[config.mk]
export PLATFORM = asap7
export DESIGN_NAME = stateram_sequencer
export DESIGN_NICKNAME = d
export VERILOG_FILES = /design/src/rtl/stateram_sequencer.sv
export SDC_FILE = /design/constraint.sdc
export NUM_CORES = 1
export LEC_CHECK = 0
export BUFFER_PORTS_ARGS = -buffer_cell BUFx3_ASAP7_75t_R
export CORE_MARGIN = 1.2
export CORE_UTILIZATION = 30
export CORNER = WC
export CTS_CLUSTER_DIAMETER = 10
export DETAILED_ROUTE_END_ITERATION = 8
export PLACE_DENSITY_LB_ADDON = 0.3
export SYNTH_ARGS = -nofsm -noshare
export SYNTH_HDL_FRONTEND = slang
export SYNTH_SLANG_ARGS = --single-unit
[constraint.sdc]
# times in ps, capacitances in fF
create_clock -name clk -period 310 [get_ports clk]
set_clock_uncertainty 10 [all_clocks]
set_input_delay 62 -clock clk [delete_from_list [all_inputs] [get_ports clk]]
set_output_delay 62 -clock clk [all_outputs]
set_load 2 [all_outputs]
[src/rtl/stateram_sequencer.sv]
// stateram_sequencer: address/strobe generator for the 25 per-lane Keccak
// state RAMs. Sweeps every sub-round of every round in read-modify-write
// order (write-back one cycle behind each read) and reports round/sub-round
// indices to the round datapath. All outputs are registered.
//
// Optional feature: define STATERAM_SEQ_EXT_ACCESS_EN to add ext_re/ext_we/
// ext_addr, which pass through to the RAM bus while idle (absorb/squeeze).
//
// state_q names the bus cycle that will be issued at the next un-stalled
// edge; the output flops hold the cycle currently on the bus.
module stateram_sequencer #(
  parameter int MAX_SUB_ROUNDS = 7,
  parameter int NUM_ROUNDS     = 24,
  parameter int HIGH_OFFSET    = 1
) (
  input  logic                                clk,
  input  logic                                rst,
  input  logic                                start,
  input  logic                                stall,
`ifdef STATERAM_SEQ_EXT_ACCESS_EN
  input  logic                                ext_re,
  input  logic                                ext_we,
  input  logic [31:0]                         ext_addr,
`endif
  output logic                                re,
  output logic                                we,
  output logic [31:0]                         raddr,
  output logic [31:0]                         raddr_high_offset,
  output logic [4:0]                          round_idx,
  output logic [$clog2(MAX_SUB_ROUNDS+1)-1:0] sub_idx,
  output logic                                first_sub,
  output logic                                last_sub,
  output logic                                busy,
  output logic                                done
);

  localparam int               SUB_W  = $clog2(MAX_SUB_ROUNDS + 1);
  localparam logic [SUB_W-1:0] S_LAST = SUB_W'(MAX_SUB_ROUNDS);
  localparam logic [4:0]       R_LAST = 5'(NUM_ROUNDS - 1);

  typedef enum logic [2:0] {
    IDLE,
    PRIME,
    SWEEP,
    DRAIN,
    DONE
  } state_e;

  state_e           state_q, state_d;
  logic [4:0]       r_q, r_d;
  logic [SUB_W-1:0] s_q, s_d;

  logic             re_q, re_d;
  logic             we_q, we_d;
  logic [31:0]      raddr_q, raddr_d;
  logic [31:0]      raddr_high_offset_q, raddr_high_offset_d;
  logic [4:0]       round_idx_q, round_idx_d;
  logic [SUB_W-1:0] sub_idx_q, sub_idx_d;
  logic             first_sub_q, first_sub_d;
  logic             last_sub_q, last_sub_d;
  logic             busy_q, busy_d;
  logic             done_q, done_d;

  // Sequencer registers: control state, counters and the registered bus.
  always_ff @(posedge clk) begin
    if (rst) begin
      state_q             <= IDLE;
      r_q                 <= '0;
      s_q                 <= '0;
      re_q                <= 1'b0;
      we_q                <= 1'b0;
      raddr_q             <= '0;
      raddr_high_offset_q <= '0;
      round_idx_q         <= '0;
      sub_idx_q           <= '0;
      first_sub_q         <= 1'b0;
      last_sub_q          <= 1'b0;
      busy_q              <= 1'b0;
      done_q              <= 1'b0;
    end else begin
      state_q             <= state_d;
      r_q                 <= r_d;
      s_q                 <= s_d;
      re_q                <= re_d;
      we_q                <= we_d;
      raddr_q             <= raddr_d;
      raddr_high_offset_q <= raddr_high_offset_d;
      round_idx_q         <= round_idx_d;
      sub_idx_q           <= sub_idx_d;
      first_sub_q         <= first_sub_d;
      last_sub_q          <= last_sub_d;
      busy_q              <= busy_d;
      done_q              <= done_d;
    end
  end

  // Issue the pending cycle (or a strobe-less bubble on stall) and advance.
  always_comb begin
    state_d     = state_q;
    r_d         = r_q;
    s_d         = s_q;
    re_d        = 1'b0;
    we_d        = 1'b0;
    raddr_d     = raddr_q;
    round_idx_d = round_idx_q;
    // The RAM output always carries the sub-round of the last sequencer read.
    sub_idx_d   = (re_q && busy_q) ? raddr_q[SUB_W-1:0] : sub_idx_q;
    first_sub_d = 1'b0;
    last_sub_d  = 1'b0;
    busy_d      = busy_q;
    done_d      = 1'b0;

    case (state_q)
      IDLE: begin
        busy_d      = 1'b0;
        raddr_d     = '0;
        round_idx_d = '0;
        // The cycle carrying the done pulse still sees IDLE here, so a start
        // coincident with done is dropped by gating on done_q.
        if (start && !done_q) begin
          re_d        = 1'b1;
          raddr_d     = 32'(S_LAST);
          busy_d      = 1'b1;
          r_d         = '0;
          s_d         = '0;
          state_d     = SWEEP;
        end
`ifdef STATERAM_SEQ_EXT_ACCESS_EN
        else if (!done_q) begin
          re_d    = ext_re;
          we_d    = ext_we;
          raddr_d = ext_addr;
        end
`endif
      end

      PRIME: begin
        if (!stall) begin
          re_d        = 1'b1;
          raddr_d     = 32'(S_LAST);
          round_idx_d = r_q;
          busy_d      = 1'b1;
          s_d         = '0;
          state_d     = SWEEP;
        end
      end

      SWEEP: begin
        if (!stall) begin
          re_d        = 1'b1;
          we_d        = (s_q != '0);
          raddr_d     = 32'(s_q);
          round_idx_d = r_q;
          first_sub_d = (s_q == '0);
          last_sub_d  = (s_q == S_LAST);
          busy_d      = 1'b1;
          if (s_q == S_LAST) begin
            s_d     = '0;
            state_d = DRAIN;
          end else begin
            s_d = s_q + 1'b1;
          end
        end
      end

      DRAIN: begin
        if (!stall) begin
          we_d        = 1'b1;
          round_idx_d = r_q;
          busy_d      = 1'b1;
          if (r_q < R_LAST) begin
            r_d     = r_q + 1'b1;
            state_d = PRIME;
          end else begin
            state_d = DONE;
          end
        end
      end

      DONE: begin
        done_d      = 1'b1;
        busy_d      = 1'b0;
        raddr_d     = '0;
        round_idx_d = '0;
        state_d     = IDLE;
      end

      default: state_d = IDLE;
    endcase

    raddr_high_offset_d = busy_d ? 32'(HIGH_OFFSET) : '0;
  end

  assign re                = re_q;
  assign we                = we_q;
  assign raddr             = raddr_q;
  assign raddr_high_offset = raddr_high_offset_q;
  assign round_idx         = round_idx_q;
  assign sub_idx           = sub_idx_q;
  assign first_sub         = first_sub_q;
  assign last_sub          = last_sub_q;
  assign busy              = busy_q;
  assign done              = done_q;

endmodule
# [Word level (Yosys, flattened, before mapping)]
# Index checks and enable logic that the tools add are counted.
[classes] add_sub_neg=2 order_cmp=1 n_eq_ne=12 muxes=31 bitwise=1 reduce_logical=19
[op_table] cell="$pmux 32 s4" n=1
[op_table] cell="$mux 32" n=2
[op_table] cell="$mux 3" n=11
[op_table] cell="$mux 5" n=4
[op_table] cell="$pmux 5 s2" n=2
[op_table] cell="$ne 2x2->1 const B" n=7
[op_table] cell="$pmux 3 s4" n=1
[op_table] cell="$pmux 3 s3" n=1
[op_table] cell="$reduce_and 4->1" n=2
[op_table] cell="$eq 3x2->1 const B" n=2
[op_table] cell="$eq 3x3->1 const B" n=2
[op_table] cell="$logic_not 3->1" n=2
[op_table] cell="$mux 1" n=6
[op_table] cell="$reduce_bool 3->1" n=2
[op_table] cell="$reduce_or 3->1" n=2
[op_table] cell="$add 5x1->5 const B" n=1
[op_table] cell="$lt 5x5->1 const B" n=1
[op_table] cell="$reduce_and 5->1" n=1
[op_table] cell="$pmux 1 s2" n=2
[op_table] cell="$reduce_bool 2->1" n=2
[op_table] cell="$reduce_bool 4->1" n=1
[op_table] cell="$reduce_or 2->1" n=2
[op_table] cell="$add 3x1->3 const B" n=1
[op_table] cell="$eq 3x1->1 const B" n=1
[op_table] cell="other kinds (6)" n=7
[word_totals] reg_bits=89 input_bits=4 word_cells=79

# [Depth between registers and ports, before layout]
# Gate-level depths: netlist of run 1.
[logic_depth] word_depth=5 mapped_depth=6 depth_no_buf=4

# [Worst setup path after synthesis of run 1]
# No wires, ideal clock.
[synth_path] path_type="register to register" start="register state_q[0]" end="register state_q[0]" setup_ps=7.9 arrival_ps=339.3 setup_slack_ps=-47.2 path_stages_with_launch=7 n_path_buf=2 path_cell_list="DFFHQNx1 -> BUFx6f -> AND4x2 -> NOR2x1 -> AO221x1 -> OA211x2 -> BUFx6f"
[synth_between] elab_chain_len=3
[synth_lines] item="start, declared" line="49" text="state_e state_q, state_d;"
[synth_lines] item="start signal, assigned" line="81" text="state_q <= state_d;"
[synth_lines] item="$eq 3x2->1 (tied with other cells)" line="113" text="case (state_q)"
[synth_lines] item="$ne 2x2->1 (no source line)"
[synth_lines] item="$reduce_and 5->1 (no source line)"
# Parallel ways exist; a longest one is shown, timed or not.
# A chain may end at the register's enable or synchronous reset.

# [Worst setup path in the final report of run 1]
[layout_path] start="register state_q[1]" end="register state_q[2]"
# Same word-level chain as after synthesis.

==> results of run 1 <==
[final cells by class]
cell class                      count  area (sq um)
Sequential cell                    28         8.165
Inverter                           29         1.298
Fill cell                         454         49.91
Clock inverter                      1       0.07290
Multi-Input combinational cell     96         11.05
Tap cell                           66         1.925
Clock buffer                        3        0.2187
Timing Repair Buffer               81         7.013
Tie cell                           60         2.624
[logic make-up (layout without fill, tap and decap cells)]
kind of cell	after synthesis	after routing
compound gates	37	37
fa+ha+maj	1	1
buf+inv	104	114
flops	28	28
other cells	1	60
simple gates	58	58
[metrics by stage]
stage	instance area [sq um]	hold WS, ps	instances	setup WS, ps	power (uW)
final	32.37	4.027	364	-26.18	244.3
after global routing	32.37	2.283	364	-34.94	253.7
after CTS	31.70	4.214	356	-25.21	241.5
after detailed placement	29.68	76.02	339	-30.41	195.6
after global placement	29.68	76.03	339	-27.65	195.6
after floorplan	28.69	71.58	288	-45.76	180.7
[worst min-delay path, cell delays in order]
cell and delay (ps):
BUFx2 19, BUFx3 30, NOR2x1 18
[placed cells by master (no fill, tap or decap), types with 2 or more instances in the layout]
master and n:
TIELOx1 60, BUFx2 42, BUFx3 33, DFFHQNx1 28
INVx1 27, OR3x1 13, AND3x1 11, AOI211x1 8
BUFx6f 8, NOR2x1 7, OA21x2 6, NAND2x1 5
OA211x2 5, AOI21x1 5, AND4x1 5, AOI221x1 4
AND5x1 3, INVx2 2, NAND2x2 2, AO21x2 2
NOR2x2 2, AO32x1 2, AND2x2 2, OR4x1 2
AND4x2 2, AO21x1 2
[state kept, by name, indices dropped and copies added (netlist names)]
register and cells:
r_q 5, round_idx 5, raddr 3, s_q 3
state_q 3, sub_idx 3, busy 1, done 1
first_sub 1, last_sub 1, re 1, we 1
[power by group]
part / internal (uW) / switching (uW) / total, uW
combinational: 52.0 / 55.6 / 108
clock: 9.12 / 26.2 / 35.3
sequential: 97.0 / 3.98 / 101
total: 158 / 85.8 / 244
[final timing paths]
| path | start | endpoint | depth (start not counted) |
|---|---|---|---|
| max reg2reg | state_q[1]$_SDFFE_PP0P_ | state_q[2]$_SDFFE_PP0P_ | 5 |
| max | state_q[1]$_SDFFE_PP0P_ | state_q[2]$_SDFFE_PP0P_ | 5 |
| min reg2reg | s_q[2]$_SDFFE_PP0P_ | s_q[2]$_SDFFE_PP0P_ | 1 |
| min | rst | busy$_SDFFE_PP0P_ | 3 |
[routing by layer]
| layer | vias to the layer above | routed length [microns] | GRT usage |
|---|---|---|---|
| M7 | - | 0 | 0 |
| M6 | 0 | 0 | 0 |
| M4 | 41 | 59 | 0.02575 |
| M3 | 112 | 235 | 0.08741 |
| M2 | 987 | 208 | 0.09754 |
| M1 | 783 | - | - |
| M5 | 0 | 30 | 0.01358 |
[what timing repair did]
action                                  4_1_cts  5_1_grt
setup buffers                                12        8
hold buffers                                  1        0
resized for setup                            19        2
pin swaps                                     7        7
endpoints found under the setup margin       27       34
endpoints found under the hold margin         4        0
==> results.yml, run 1 <==
die:
  core.rowCount: 33
  die_y_microns: 11.71
  core_area_sq_um: 82.27
  fp.dieArea_sq_um: 137.2
  die_width_microns: 11.71
  io_pins: 82
  start_util: 0.3163
logic_synthesis:
  synth_cells: 229
  synth_compound_area_frac: 0.1927
  synth_area_leader_cell: "DFFHQNx1"
  yosys.area_share.xor_xnor: 0
  synth_top_area_share: 0.3137
  ys_seq_elements: 28
  async_reset_ff_frac: 0
  synth-seq-area-share: 0.3137
  synthTopCellsByCount: "BUFx2 (69), INVx1 (29), DFFHQNx1 (28)"
  yosys.area_share.simple: 0.2179
  ys_types: 31
  synth_comb_area_leader: "buffers and inverters"
  synth_flop_cell: "DFFHQNx1"
  ys_warn_count: 1
  syn_area_sq_um: 26.03
  synth_area_leaders: "DFFHQNx1 (31%), BUFx2 (19%), AOI211x1 (5.4%), INVx1 (4.9%), OR3x1 (4.4%)"
  synth.avg_cell_area_sq_um: 0.1136
  yosys.area_share.adder: 0.005042
  yosysMostFrequentCell: "BUFx2"
final_layout:
  finish.utilization: 0.3934
  fin_nets: 303
  drive_above_1_share: 0.3758
  antenna_cells: 0
  area_growth_pct: 24.37
placed_design:
  port_buffers: 21
  globalplace.congestion: 0.5513
  hpwl_microns: 429.2
sta:
  setup_tns_ps: -276.1
  slew_viol_final: 0
  worstMarginPinSlew_ps: 93.66
  min_period_ps: 336.2
  setup_viol: 14
  rsz0062_at_grt: "true"
  hold_viol: 0
  fmax_mhz: 2975
  maxSlewHeadroom: 0.7073
  finalCritPeriodShare: 1.084
  timing.final.ws_setup_ps: -26.18
detailed_routing:
  dr.first_iter.drc_count: 52
  ant_nets: 0
  vias_per_cell: 5.283
  num_vias: 1923
  drt-wirelength-per-cell_microns: 1.464
  drtPass1Iterations: 2
  drt_wl_total_microns: 533
  drcViolationCount: 0
global_route:
  grt_pass1_wl_microns: 828
  grt_usage: 0.04586
  grt_pass1_vias: 1859
  grt_overflow: 0
  grt_max_degree: 17
worst_setup_path:
  worst-r2r-setup-slack_ps: -26
  crit_arrival_ps: 384
  path_cells: "BUFx6f -> AND4x2 -> NOR2x1 -> AOI22x1 -> AND4x1"
  cp-end-kind: "register"
  crit_slowest_cell: "DFFHQNx1"
  path_max_fanout: 10
  path_class: "register to register"
  cp_data_required_time_ps: 358
  critPathMaxStageDelay_ps: 96
  crit_buf_inv: 1
  crit_family: "simple AND/OR/NAND/NOR gates"
  critPathLaunchType: "register"
clock_network:
  cts_buffers: 3
  h-tree-depth: 1
  ctsRootBufferMaster: "BUFx2"
  cts.path.max_buffers: 2
  clk_latency_ps: 80
  cts_tree: "done"
  clkSinkCount: 28
  clk_pin_slew_ps: 78
flow_run:
  cap_violations: 0
outcome:
  status: "finished, violations left"
  violations: "setup timing"
min_path:
  hold_path.class: "input pin to register"
pwr:
  ir_worst_vdd_mv: 2.131
  power.leakage_uw: 0.3961
  p_per_area_nw_per_um2: 7548
(Power assumes the default switching activity.)
==> run 2, diff against run 1 <==
--- a/config.mk
+++ b/config.mk
@@ -5,12 +5,13 @@
 export SDC_FILE = /design/constraint.sdc
 export NUM_CORES = 1
 export LEC_CHECK = 0
-export BUFFER_PORTS_ARGS = -buffer_cell BUFx3_ASAP7_75t_R
 export CORE_MARGIN = 1.2
 export CORE_UTILIZATION = 30
 export CORNER = WC
 export CTS_CLUSTER_DIAMETER = 10
 export DETAILED_ROUTE_END_ITERATION = 8
+export DONT_BUFFER_PORTS = 1
+export GPL_ROUTABILITY_DRIVEN = 0
 export PLACE_DENSITY_LB_ADDON = 0.3
 export SYNTH_ARGS = -nofsm -noshare
 export SYNTH_HDL_FRONTEND = slang
==> run 2 against run 1 <==
Compared with the run above:
- the flow still finishes with violations (setup timing)
- critical endpoint is now s_q[1]$_SDFFE_PP0P_
- critical path depth up 1
- combinational power down 12%
- critical path type unchanged
- largest power group is now registers
- clock power about the same
- wire length down 0.56%
- largest cell class unchanged
- sequential power about the same
- cell area down 6.7%
- via count down 6.0%
- sequential share of layout area up 1.8 points
==> results.yml, run 2 (synthesis gave the netlist of run 1 again) <==
clock_network:
  cts.path.max_buffers: 2
  clk_pin_slew_ps: 78
  cts_buffers: 3
  h-tree-depth: 1
  cts_tree: "done"
  ctsRootBufferMaster: "BUFx2"
  clk_latency_ps: 80
  clkSinkCount: 28
worst_setup_path:
  cp-end-kind: "register"
  cp_data_required_time_ps: 360
  crit_family: "compound AO/OA/AOI/OAI gates"
  crit_arrival_ps: 396
  rr_worst_depth: 6
  crit_cells: 6
  critPathLaunchType: "register"
  path_class: "register to register"
  path_max_fanout: 5
  path_cells: "BUFx6f -> OA21x2 -> AO21x2 -> BUFx6f -> AOI21x1 -> OA21x2"
  crit_slowest_cell: "DFFHQNx1"
  crit_buf_inv: 2
  critPathMaxStageDelay_ps: 118
final_layout:
  antenna_cells: 0
  area_growth_pct: 16.08
  final_cell_area_sq_um: 30.21
  fin_nets: 277
  drive_above_1_share: 0.3125
  most-common-layout-cells: "TIELOx1 (60), BUFx2 (41), DFFHQNx1 (28)"
  layout_commonest_cell: "TIELOx1"
  finish.utilization: 0.3672
pwr:
  power.leakage_uw: 0.3395
  p_per_area_nw_per_um2: 7683
  p_sw_uw: 82.63
  seqPwrFrac: 0.440
  ir_worst_vdd_mv: 1.793
  total_power_uw: 232.1
  sw_frac_of_total: 0.3560
  p_comb_frac: 0.407
  clock_power_share: 0.153
  p_int_uw: 149.1
detailed_routing:
  drt_wl_total_microns: 530
  drt-wirelength-per-cell_microns: 1.568
  ant_nets: 0
  drcViolationCount: 0
  dr.first_iter.drc_count: 49
  drtPass1Iterations: 3
  num_vias: 1807
  vias_per_cell: 5.346
global_route:
  grt_use_m4: 0.02604
  grt_usage: 0.04630
  grtUsagem2: 0.1015
  grt_busiest_layer: "M2"
  grt_pass1_wl_microns: 825
  grt_max_degree: 17
  grt_pass1_vias: 1783
  use_m3: 0.08518
  grt_overflow: 0
sta:
  hold_viol: 0
  slew_viol_final: 0
  setup_viol: 24
  worstMarginPinSlew_ps: 91.63
  setup_tns_ps: -379.3
  maxSlewHeadroom: 0.7136
  finalCritPeriodShare: 1.116
  timing.final.ws_setup_ps: -35.83
  rsz0062_at_grt: "true"
  fmax_mhz: 2892
  min_period_ps: 345.8
placed_design:
  hpwl_microns: 417.5
  port_buffers: 0
  placed_area_sq_um: 27.91
  place_ws_ps: -32.72
die:
  die_width_microns: 11.71
  fp.dieArea_sq_um: 137.2
  die_y_microns: 11.71
  core_area_sq_um: 82.27
  io_pins: 82
  core.rowCount: 33
  start_util: 0.3163
outcome:
  status: "finished, violations left"
  violations: "setup timing"
min_path:
  hold_path.class: "input pin to register"
  hold_depth: 2
flow_run:
  cap_violations: 0
[run 2: cell count changes in the layout (fill, tap and decap cells not counted), sizes merged]
cell,previous run,this run
BUF,84,58
[run 2: cell type report]
| type | count | area (sq um) |
|---|---|---|
| Fill cell | 433 | 52.07 |
| Multi-Input combinational cell | 96 | 10.99 |
| Sequential cell | 28 | 8.165 |
| Timing Repair Buffer | 55 | 4.899 |
| Tie cell | 60 | 2.624 |
| Tap cell | 66 | 1.925 |
| Inverter | 29 | 1.312 |
| Clock buffer | 3 | 0.2187 |
| Clock inverter | 1 | 0.07290 |
[run 2: worst register-to-register path: stages (launching register included)]
cell	delay (ps)
DFFHQNx1	118
BUFx6f	44
OA21x2	28
AO21x2	46
BUFx6f	31
AOI21x1	16
OA21x2	32
[run 2: power by group through the flow]
stage / Sequential [uW] / Combinational, uW / Clock (uW)
5_1_grt: 103 / 99.4 / 38.9
3_5_place_dp: 106 / 80.1 / 0
4_1_cts: 102 / 91.1 / 36.5
2_1_floorplan: 106 / 74.5 / 0
3_3_place_gp: 106 / 80.3 / 0
6_report: 102 / 94.5 / 35.4
[run 2: layer usage]
metal  share of wire  wire, microns  vias up
M3              0.41            218      118
M1                 -              -      731
M4              0.12             61       38
M6                 0              0        0
M5             0.055             29        0
M2              0.42            221      920
M7                 0              0        -
[run 2: repair_timing]
| action | in CTS | in global routing |
|---|---|---|
| gates cloned | 1 | 0 |
| endpoints found under the hold margin | 12 | 1 |
| setup endpoints to repair | 24 | 20 |
| pin swaps | 13 | 7 |
| setup buffers | 6 | 6 |
| hold buffers | 6 | 1 |
| resized for setup | 16 | 0 |
[run 2: path summary, 6_finish.rpt]
path	startpoint	to	slack (ps)
worst min register to register	round_idx[3]$_SDFFE_PP0P_	round_idx[3]$_SDFFE_PP0P_	73
worst max-delay path	state_q[2]$_SDFFE_PP0P_	s_q[1]$_SDFFE_PP0P_	-36
worst min-delay path	rst	round_idx[3]$_SDFFE_PP0P_	2
worst max register to register	state_q[2]$_SDFFE_PP0P_	s_q[1]$_SDFFE_PP0P_	-36
[run 2: metrics by stage]
stage,hold slack [ps],instances
floorplan,71.58,288
global placement,48.37,314
detailed placement,48.68,314
CTS,0.5155,331
global route,0.8043,338
finish,1.639,338
